`config.mk`:
```
export PLATFORM = ihp-sg13g2
export DESIGN_NAME = muldiv_unit
export DESIGN_NICKNAME = d
export VERILOG_FILES = /design/src/rtl/muldiv_defs.sv /design/src/rtl/muldiv_iter_core.sv /design/src/rtl/muldiv_unit.sv
export SDC_FILE = /design/constraint.sdc
export NUM_CORES = 1
export LEC_CHECK = 0
export ABC_AREA = 1
export BUFFER_PORTS_ARGS = -buffer_cell sg13g2_buf_2
export CAP_MARGIN = 20
export CELL_PAD_IN_SITES_DETAIL_PLACEMENT = 0
export CELL_PAD_IN_SITES_GLOBAL_PLACEMENT = 2
export CORE_UTILIZATION = 42
export DETAILED_ROUTE_END_ITERATION = 10
export PLACE_DENSITY_LB_ADDON = 0.1
export REMOVE_ABC_BUFFERS = 1
export SLEW_MARGIN = 10
export SYNTH_ARGS = -nofsm -noshare
export SYNTH_HDL_FRONTEND = slang
export SYNTH_HIERARCHICAL = 1
export SYNTH_SLANG_ARGS = --single-unit
```
`constraint.sdc`:
```
create_clock -name clock -period 9.6 [get_ports clock]
set_clock_uncertainty 0.2 [all_clocks]
set_input_delay 0.96 -clock clock [delete_from_list [all_inputs] [get_ports clock]]
set_output_delay 0.96 -clock clock [all_outputs]
set_load 0.01 [all_outputs]
```
`src/rtl/muldiv_defs.sv`:
```
// ============================================================================
//  Module      : muldiv_defs (package)
//  Description : Shared RV32M funct3 op codes, FSM state encodings and
//                operand-signedness helpers for the iterative mul/div unit.
//  Revision    : 1.0 - initial release
// ============================================================================
`default_nettype none

package muldiv_defs;

    // RV32M funct3 encodings
    localparam logic [2:0] F3_MUL    = 3'b000;
    localparam logic [2:0] F3_MULH   = 3'b001;
    localparam logic [2:0] F3_MULHSU = 3'b010;
    localparam logic [2:0] F3_MULHU  = 3'b011;
    localparam logic [2:0] F3_DIV    = 3'b100;
    localparam logic [2:0] F3_DIVU   = 3'b101;
    localparam logic [2:0] F3_REM    = 3'b110;
    localparam logic [2:0] F3_REMU   = 3'b111;

    // FSM state encodings
    localparam int         ST_W     = 2;
    localparam logic [1:0] ST_IDLE  = 2'd0;
    localparam logic [1:0] ST_CALC  = 2'd1;
    localparam logic [1:0] ST_FIXUP = 2'd2;
    localparam logic [1:0] ST_DONE  = 2'd3;

    // rs1 is treated as two's complement for every signed op including MULHSU
    function automatic logic a_is_signed(input logic [2:0] f3);
        return (f3 == F3_MUL) || (f3 == F3_MULH) || (f3 == F3_MULHSU) ||
               (f3 == F3_DIV) || (f3 == F3_REM);
    endfunction

    // rs2 is unsigned for MULHSU and for all *U ops
    function automatic logic b_is_signed(input logic [2:0] f3);
        return (f3 == F3_MUL) || (f3 == F3_MULH) ||
               (f3 == F3_DIV) || (f3 == F3_REM);
    endfunction

endpackage

`default_nettype wire

```
`src/rtl/muldiv_iter_core.sv`:
```
// ============================================================================
//  Module      : muldiv_iter_core
//  Description : One-step-per-enable datapath over a 2*XLEN working register.
//                mode=0: shift-add multiply, acc ends as {hi,lo} product.
//                mode=1: restoring divide, acc ends as {remainder,quotient}.
//                Operands are unsigned magnitudes.
//  Revision    : 1.0 - initial release
// ============================================================================
`default_nettype none

module muldiv_iter_core #(
    parameter int XLEN = 32
) (
    input  logic            clk,
    input  logic            rst,
    input  logic            i_en,
    input  logic            i_mode,
    input  logic            i_init,
    input  logic [XLEN-1:0] i_a,
    input  logic [XLEN-1:0] i_b,
    output logic [XLEN-1:0] o_acc_hi,
    output logic [XLEN-1:0] o_acc_lo
);

    logic [2*XLEN-1:0] r_acc;
    logic [XLEN-1:0]   r_opnd;   // multiplicand (mul) or divisor (div)

    logic [XLEN:0]     w_mul_sum;
    logic [2*XLEN-1:0] w_mul_next;
    logic [XLEN:0]     w_div_shift;
    logic              w_div_ge;
    logic [XLEN-1:0]   w_div_diff;
    logic [2*XLEN-1:0] w_div_next;

    // Next-step values for both modes; the multiplier sits in the low half
    // and is consumed LSB first, the dividend is shifted out MSB first.
    always_comb begin
        w_mul_sum   = {1'b0, r_acc[2*XLEN-1:XLEN]} +
                      (r_acc[0] ? {1'b0, r_opnd} : {(XLEN+1){1'b0}});
        w_mul_next  = {w_mul_sum, r_acc[XLEN-1:1]};
        w_div_shift = r_acc[2*XLEN-1:XLEN-1];
        w_div_ge    = (w_div_shift >= {1'b0, r_opnd});
        // Partial remainder stays below the divisor, so the difference fits
        w_div_diff  = w_div_shift[XLEN-1:0] - r_opnd;
        w_div_next  = {(w_div_ge ? w_div_diff : w_div_shift[XLEN-1:0]),
                       r_acc[XLEN-2:0], w_div_ge};
    end

    // Working register: load on init, one iteration per enable
    always_ff @(posedge clk or posedge rst) begin
        if (rst) begin
            r_acc  <= '0;
            r_opnd <= '0;
        end else if (i_init) begin
            r_acc  <= i_mode ? {{XLEN{1'b0}}, i_a} : {{XLEN{1'b0}}, i_b};
            r_opnd <= i_mode ? i_b : i_a;
        end else if (i_en) begin
            r_acc  <= i_mode ? w_div_next : w_mul_next;
        end
    end

    assign o_acc_hi = r_acc[2*XLEN-1:XLEN];
    assign o_acc_lo = r_acc[XLEN-1:0];

endmodule

`default_nettype wire

```
`src/rtl/muldiv_unit.sv`:
```
// ============================================================================
//  Module      : muldiv_unit
//  Description : Iterative RV32M multiply/divide unit. 32 CALC iterations,
//                one FIXUP for sign/select, then a registered done pulse with
//                the writeback result, destination and write enable.
//  Revision    : 1.0 - initial release
// ============================================================================
`default_nettype none

module muldiv_unit
    import muldiv_defs::*;
#(
    parameter int XLEN  = 32,
    parameter int CNT_W = 5
) (
    input  logic            clock,
    input  logic            reset,
    input  logic            start,
    input  logic [2:0]      funct3,
    input  logic [XLEN-1:0] op_a,
    input  logic [XLEN-1:0] op_b,
    input  logic [4:0]      rd_in,
    output logic            busy,
    output logic            done,
    output logic [XLEN-1:0] result,
    output logic [4:0]      rd_out,
    output logic            wen_out
);

    localparam logic [CNT_W-1:0] c_CNT_LAST = CNT_W'(XLEN - 1);
    localparam logic [XLEN-1:0]  c_INT_MIN  = {1'b1, {(XLEN-1){1'b0}}};
    localparam logic [XLEN-1:0]  c_ALL_ONES = {XLEN{1'b1}};

    logic [ST_W-1:0]  r_state;
    logic [ST_W-1:0]  w_next_state;
    logic [CNT_W-1:0] r_cnt;
    logic [2:0]       r_f3;
    logic [XLEN-1:0]  r_a;
    logic [XLEN-1:0]  r_b;
    logic [4:0]       r_rd;
    logic             r_special;
    logic             r_neg;
    logic [XLEN-1:0]  r_result;
    logic [4:0]       r_rd_out;
    logic             r_done;

    logic             w_accept;
    logic             w_a_neg;
    logic             w_b_neg;
    logic [XLEN-1:0]  w_a_mag;
    logic [XLEN-1:0]  w_b_mag;
    logic             w_special;
    logic             w_neg;
    logic             w_core_en;
    logic             w_core_init;
    logic             w_core_mode;
    logic             w_load_result;
    logic [XLEN-1:0]  w_acc_hi;
    logic [XLEN-1:0]  w_acc_lo;
    logic [2*XLEN-1:0] w_prod_adj;
    logic [XLEN-1:0]  w_quo_adj;
    logic [XLEN-1:0]  w_rem_adj;
    logic [XLEN-1:0]  w_fix_result;

    // Request decode: accept only in IDLE and not while the done pulse is out
    // (the core re-issues a start that collides with done).
    always_comb begin
        w_accept  = (r_state == ST_IDLE) && start && !r_done;
        w_a_neg   = a_is_signed(funct3) && op_a[XLEN-1];
        w_b_neg   = b_is_signed(funct3) && op_b[XLEN-1];
        w_a_mag   = w_a_neg ? -op_a : op_a;
        w_b_mag   = w_b_neg ? -op_b : op_b;
        w_special = funct3[2] &&
                    ((op_b == '0) ||
                     (((funct3 == F3_DIV) || (funct3 == F3_REM)) &&
                      (op_a == c_INT_MIN) && (op_b == c_ALL_ONES)));
        // REM takes the dividend's sign; everything else the XOR of the
        // effective signs (unsigned operands contribute zero).
        w_neg     = (funct3 == F3_REM) ? w_a_neg : (w_a_neg ^ w_b_neg);
    end

    // State register
    always_ff @(posedge clock or posedge reset) begin
        if (reset) r_state <= ST_IDLE;
        else       r_state <= w_next_state;
    end

    // Next-state logic
    always_comb begin
        w_next_state = r_state;
        case (r_state)
            ST_IDLE:  if (w_accept) w_next_state = w_special ? ST_FIXUP : ST_CALC;
            ST_CALC:  if (r_cnt == c_CNT_LAST) w_next_state = ST_FIXUP;
            ST_FIXUP: w_next_state = ST_DONE;
            ST_DONE:  w_next_state = ST_IDLE;
            default:  w_next_state = ST_IDLE;
        endcase
    end

    // Outputs and datapath controls decoded from state
    always_comb begin
        w_core_en     = (r_state == ST_CALC);
        w_core_init   = w_accept && !w_special;
        w_core_mode   = (r_state == ST_IDLE) ? funct3[2] : r_f3[2];
        w_load_result = (r_state == ST_FIXUP);
        busy          = (r_state != ST_IDLE) || r_done;
        done          = r_done;
        wen_out       = r_done && (r_rd_out != 5'd0);
        result        = r_result;
        rd_out        = r_rd_out;
    end

    muldiv_iter_core #(
        .XLEN (XLEN)
    ) u_core (
        .clk      (clock),
        .rst      (reset),
        .i_en     (w_core_en),
        .i_mode   (w_core_mode),
        .i_init   (w_core_init),
        .i_a      (w_a_mag),
        .i_b      (w_b_mag),
        .o_acc_hi (w_acc_hi),
        .o_acc_lo (w_acc_lo)
    );

    // Sign correction and result selection for the FIXUP cycle
    always_comb begin
        w_prod_adj = r_neg ? -{w_acc_hi, w_acc_lo} : {w_acc_hi, w_acc_lo};
        w_quo_adj  = r_neg ? -w_acc_lo : w_acc_lo;
        w_rem_adj  = r_neg ? -w_acc_hi : w_acc_hi;
        if (r_special) begin
            // funct3[1] separates REM/REMU from DIV/DIVU
            if (r_b == '0) w_fix_result = r_f3[1] ? r_a : c_ALL_ONES;
            else           w_fix_result = r_f3[1] ? '0  : c_INT_MIN;
        end else begin
            case (r_f3)
                F3_MUL:                       w_fix_result = w_prod_adj[XLEN-1:0];
                F3_MULH, F3_MULHSU, F3_MULHU: w_fix_result = w_prod_adj[2*XLEN-1:XLEN];
                F3_DIV, F3_DIVU:              w_fix_result = w_quo_adj;
                default:                      w_fix_result = w_rem_adj;
            endcase
        end
    end

    // Request latch, iteration counter, output registers and done pulse
    always_ff @(posedge clock or posedge reset) begin
        if (reset) begin
            r_cnt     <= '0;
            r_f3      <= '0;
            r_a       <= '0;
            r_b       <= '0;
            r_rd      <= '0;
            r_special <= 1'b0;
            r_neg     <= 1'b0;
            r_result  <= '0;
            r_rd_out  <= '0;
            r_done    <= 1'b0;
        end else begin
            if (w_accept) begin
                r_cnt     <= '0;
                r_f3      <= funct3;
                r_a       <= op_a;
                r_b       <= op_b;
                r_rd      <= rd_in;
                r_special <= w_special;
                r_neg     <= w_neg;
            end else if (w_core_en) begin
                r_cnt <= r_cnt + 1'b1;
            end
            if (w_load_result) begin
                r_result <= w_fix_result;
                r_rd_out <= r_rd;
            end
            r_done <= (r_state == ST_DONE);
        end
    end

endmodule

`default_nettype wire

```
==> results of run 1 <==
how the worst max path moves through the flow:
stage | startpoint | end
2_1_floorplan | start | u_core/r_acc[40]
3_3_place_gp | op_a[0] | u_core/r_acc[60]
3_5_place_dp | op_a[0] | u_core/r_acc[58]
4_1_cts | op_a[0] | u_core/r_acc[58]
5_1_grt | op_b[0] | u_core/r_acc[60]
6_report | op_a[0] | u_core/r_acc[58]
stage by stage:
stage          util [%]  power (W)  cell area, sq um
2_1_floorplan         -    0.00418             29900
3_3_place_gp       44.4    0.00509             32400
3_5_place_dp       44.4    0.00513             32400
4_1_cts            46.3    0.00587             33800
5_1_grt            46.3    0.00632             33800
6_report           46.3    0.00588             33800
worst max-delay path, cell delays in order:
cell and delay [ns]:
buf_2 0.10, nor2_2 0.10, nand4_1 0.24, nor3_2 0.16
nand4_1 0.23, nor3_2 0.21, nand4_1 0.23, nor3_2 0.15
nand3_1 0.20, nor3_2 0.16, nand3_1 0.24, nor3_2 0.21
nand3_1 0.13, nand2_1 0.08, a21oi_1 0.10, nor2_1 0.29
inv_1 0.21, buf_1 0.23, buf_1 0.18, buf_1 0.18
buf_1 0.19, o21ai_1 0.11
routing by layer:
| layer | routed length [um] | global-route usage, % |
|---|---|---|
| Metal5 | 68 | 0.0219 |
| Metal4 | 4050 | 0.369 |
| Metal2 | 45400 | 29.5 |
| Metal3 | 38300 | 18.8 |
power by group:
group	total (W)	internal, W	switching (W)
registers	0.00210	0.00183	0.000267
logic	0.00304	0.00106	0.00199
clock network	0.000737	0.000460	0.000275
total	0.00588	0.00335	0.00253
layout by cell type, fill, tap and decap left out, types with 28 or more instances in the layout:
| cell | instances |
|---|---|
| a21oi_1 | 292 |
| a22oi_1 | 96 |
| buf_1 | 206 |
| buf_16 | 28 |
| buf_2 | 114 |
| dfrbpq_1 | 215 |
| inv_1 | 288 |
| nand2_1 | 415 |
| nand2_2 | 58 |
| nand2b_1 | 34 |
| nand3_1 | 158 |
| nand4_1 | 29 |
| nor2_1 | 243 |
| nor2b_1 | 37 |
| nor3_1 | 46 |
| o21ai_1 | 231 |
| xnor2_1 | 117 |
logic make-up after synthesis:
group,Yosys count
flip-flops,215
buffers and inverters,441
AO/OA/AOI/OAI,642
multiplexers,25
AND/OR/NAND/NOR,1095
XOR/XNOR,129
registers in the layout, indices dropped and copies added, names as in the netlist:
register,flops
done,1
r_a,32
r_b,32
r_cnt,5
r_f3,3
r_neg,1
r_rd,5
r_special,1
r_state,2
rd_out,5
result,32
u_core/r_acc,64
u_core/r_opnd,32
final cells by class:
class / instances / area [sq um]
clock buffers: 33 / 1390
clock inverters: 1 / 5.44
fillers: 4718 / 39100
inverters: 312 / 1750
multi-input cells: 1891 / 17600
flip-flops and latches: 215 / 10500
repair buffers: 320 / 2530
==> results.md, run 1 <==
- Post-Layout Cell Count: 2772
- Share of cells above drive strength 1: 9.42%
- P_leak: 2550 nW
- Hold_sp: r_cnt[4]
- # diodes: 0
- Via Count: 18100
- Hold WS: 0.0859 ns
- Synth top area cells: dfrbpq_1 (34%), nand2_1 (9.7%), a21oi_1 (8.5%)
- Layout area overhead: 8.58%
- Vias/cell: 6.53
- R2R setup slack: 5.30 ns
- R2r endpoint: u_core/r_acc[36]
- DRT antenna net count: 0
- Tot GR Track Use: 11.9%
- Detailed placement HPWL: 73800 um
- Largest family of logic cells by synthesized area: simple AND/OR/NAND/NOR gates
- Status: finished, final reports clean
- Clk root buf: buf_8
- Class of the worst hold path: reg -> reg
- Required time worst endpoint: 9.59 ns
- PortBufs: 114
- Starting Density: 42.7%
- Nets: 2847
- H-tree depth: 2
- Fin. Hold Viols: 0
- Worst slew pin tran: 0.526 ns
- Startpoint class of the critical path: input pin
- Cts hold-fix bufs: 0
- Post-CTS Setup Inserts: 0
- Vias in the first global route: 18100
- CTS max path bufs: 3
- Length in cells of the worst reg-to-reg path: 41
- Post-synth top cells: nand2_1 (415), a21oi_1 (292), inv_1 (287)
- Max-fanout violation count: 0
- Num CTS Buffers: 32
- TritonCTS clock tree: built
- Crit path DAT: 4.89 ns
- Kind of critical path: in -> reg
- Worst-path maximum fanout: 8
- Syn Area/Cell: 12.2 sq um
- Clock Sinks: 215
- Total Routed Length: 87800 um
- Top cell type by total area after synthesis: dfrbpq_1
- Synthesized instance count: 2547
- Routed length per placed instance: 31.7 um
- Xor/xnor cell area share of the yosys netlist: 6.02%
- Post-synthesis cell area: 0.0311 sq mm
- PD cells: 174 mW/mm^2
- Placeable Area: 0.0729 sq mm
- Place WS: 4.34 ns
- Synthesis warning total: 4
- Worst slew margin: 79.0%
- Horiz. Die Dim: 307 um
- Placed insts: 2738
- Starting DRT DRC Count: 1256
- Worst r2r src: u_core/r_acc[31]
- Largest net degree at the start of global routing: 9
- MaxCap Viol Count: 0
- Compound-Gate Fraction of Synth Area: 19.6%
- Overflow after GRT: 0
- Fin worst setup slack: 4.70 ns
- Initial antenna violation count: 0
- Clock slew at reported path FFs: 0.03 ns
- Sequential share of the synthesized area: 33.8%
- Simple-gate share of the synthesized area: 29.4%
- Hold Path Stages: 1
- Top Ports: 115
- Post-synthesis mux area share: 1.46%
- Post-CTS sizing: 0
- Top FF cell, synth: dfrbpq_1
- Final setup fails: 0
- Rows: 71
- Setup TNS: 0 ns
- DRC Markers: 0
- Tap Count: 0
- Hold path endpoint: r_cnt[4]
- Cell variety after synth: 35
- Fmax: 204 MHz
- Clock Latency Late Sink: 0.32 ns
- Die Y: 307 um
- Peak VDD IR: 0.00576 V
- Critical path endpoint category: flop
- RSZ-0062 raised after global routing: false
- First-pass GRT wire length: 130000 um
- Tcrit/Tclk final: 51.1%
- Tmin final: 4.90 ns
- Final Slew Violations: 0
- DR pass1 iterations: 7
- Synthesized flop and latch total: 215
- Most common cell in the netlist: nand2_1
- Routability cong.: 0.518
- Die Area: 0.0944 sq mm
- Yosys top cell area share: 33.8%
(Power assumes the default switching activity.)
==> run 2: changes to the inputs <==
--- a/config.mk
+++ b/config.mk
@@ -10,7 +10,7 @@
 export CAP_MARGIN = 20
 export CELL_PAD_IN_SITES_DETAIL_PLACEMENT = 0
 export CELL_PAD_IN_SITES_GLOBAL_PLACEMENT = 2
-export CORE_UTILIZATION = 42
+export CORE_UTILIZATION = 39
 export DETAILED_ROUTE_END_ITERATION = 10
 export PLACE_DENSITY_LB_ADDON = 0.1
 export REMOVE_ABC_BUFFERS = 1
==> constraint.sdc (replaced) <==
create_clock -name clock -period 4.55 [get_ports clock]
set_clock_uncertainty 0.2 [all_clocks]
set_input_delay 0.455 -clock clock [delete_from_list [all_inputs] [get_ports clock]]
set_output_delay 0.455 -clock clock [all_outputs]
set_load 0.01 [all_outputs]
==> run 2 against run 1 <==
Compared with the run above:
- sequential share of layout area shrank 0.19 points
- power up 110%
- via count rose by 0.22%
- design area up 0.60%
- sequential power grew 110%
- combinational power increased by 110%
- critical path type unchanged
==> results.md, run 2 (synthesis gave the netlist of run 1 again) <==
- R2R setup slack: 0.58 ns
- Routability cong.: 0.523
- Starting DRT DRC Count: 1018
- PortBufs: 114
- Nets: 2856
- Kind of critical path: in -> reg
- Overflow after GRT: 0
- Most frequent cells in the layout: nand2_1 (415), a21oi_1 (292), inv_1 (288)
- Max FFs per register: 64
- H-tree depth: 2
- Critical path endpoint category: flop
- First-pass GRT wire length: 132000 um
- Num CTS Buffers: 32
- P_int: 0.00718 W
- Clock Latency Late Sink: 0.26 ns
- Vias in the first global route: 18300
- Sequential cell area: 0.0105 sq mm
- Top Ports: 115
- Vias/cell: 6.52
- Post-CTS sizing: 0
- Hold WS: 0.0873 ns
- Placeable Area: 0.0788 sq mm
- Via Count: 18100
- Multi-input gate area: 0.0176 sq mm
- Class of the worst hold path: reg -> reg
- Crit path DAT: 4.05 ns
- DRC Markers: 0
- Fill count: 5193
- Rows: 74
- Starting Density: 39.5%
- RSZ-0062 raised after global routing: false
- Tot GR Track Use: 11.3%
- Die Area: 0.101 sq mm
- Logic gate share of total power: 51.7%
- Cts hold-fix bufs: 0
- Total Routed Length: 89100 um
- MaxCap Viol Count: 0
- Status: finished, final reports clean
- Horiz. Die Dim: 317 um
- Fmax: 243 MHz
- Post-layout util: 43.1%
- Routed length per placed instance: 32.1 um
- Clock slew at reported path FFs: 0.03 ns
- Flop pwr share: 35.1%
- Initial antenna violation count: 0
- Fin. Hold Viols: 0
- Clk root buf: buf_16
- Layout area overhead: 9.23%
- Commonest non-fill, non-tap cell in the layout: nand2_1
- DRT antenna net count: 0
- Share of cells above drive strength 1: 9.56%
- Die Y: 317 um
- Fin worst setup slack: 0.443 ns
- Detailed placement HPWL: 74700 um
- # diodes: 0
- Clock Sinks: 215
- Worst slew margin: 80.4%
- Reg with most FFs: u_core/r_acc
- Tmin final: 4.11 ns
- Worst slew pin tran: 0.491 ns
- Sw Pwr: 0.00539 W
- PD cells: 370 mW/mm^2
- TritonCTS clock tree: built
- Final setup fails: 0
- Tap Count: 0
- Switching Share: 42.8%
- P_leak: 2910 nW
- Peak VDD IR: 0.00983 V
- Place WS: 0.260 ns
- Clock share of power: 13.2%
- Tcrit/Tclk final: 90.3%
- Final Slew Violations: 0
- Post-CTS Setup Inserts: 0
- Largest net degree at the start of global routing: 9
- Pwr Total: 0.0126 W
- Worst-path maximum fanout: 8
- Setup TNS: 0 ns
- CTS max path bufs: 3
- Startpoint class of the critical path: input pin
- Max-fanout violation count: 0
- Required time worst endpoint: 4.49 ns
- DR pass1 iterations: 5
## run 2: power groups by stage
stage	Sequential (W)	Combinational (W)	Clock [W]
3_5_place_dp	0.00444	0.00645	0
5_1_grt	0.00450	0.00728	0.00173
6_report	0.00442	0.00650	0.00166
2_1_floorplan	0.00436	0.00445	0
4_1_cts	0.00442	0.00648	0.00166
3_3_place_gp	0.00443	0.00639	0
## run 2: final cells by class
cell class | count | area share, %
Sequential cell | 215 | 31.0
Timing Repair Buffer | 329 | 7.72
Clock buffer | 33 | 4.40
Inverter | 312 | 5.16
Multi-Input combinational cell | 1891 | 51.7
Clock inverter | 1 | 0.0160
## run 2: path summary, 6_finish.rpt
path / startpoint / endpoint / cells after the start
min reg2reg: r_cnt[4] / r_cnt[4] / 1
min in group asynchronous: reset / r_f3[2] / 2
min: r_cnt[4] / r_cnt[4] / 1
max reg2reg: u_core/r_acc[31] / u_core/r_acc[37] / 39
max: op_a[0] / u_core/r_acc[6] / 21
max in group asynchronous: reset / u_core/r_acc[46] / 6
## run 2: through the flow
step	cell area [sq um]	instances
global placement	32500	2747
CTS	34000	2781
floorplan	29900	2418
finish	34000	2781
global route	34000	2781
detailed placement	32500	2747
## run 2: per-layer routing
metal / vias up / GRT usage, % / wire [um]
Metal5: - / 0 / 0
Metal4: 0 / 0.206 / 3550
Metal3: 417 / 18.2 / 39800
Metal2: 8643 / 27.9 / 45800
Metal1: 9071 / - / -
## run 2: worst max-delay path, cell delays in order
cell and delay (ns):
buf_2 0.10, nor2_2 0.10, nand4_1 0.24, nor3_2 0.15
nand4_1 0.20, nor3_2 0.15, nand4_1 0.26, nor3_2 0.19
nand3_1 0.19, nor3_2 0.17, nand3_1 0.22, nor3_2 0.19
nand3_1 0.13, nand2_1 0.08, a21oi_1 0.17, nor2_1 0.25
buf_1 0.18, inv_1 0.25, buf_1 0.21, nor2_1 0.08
a21o_1 0.08
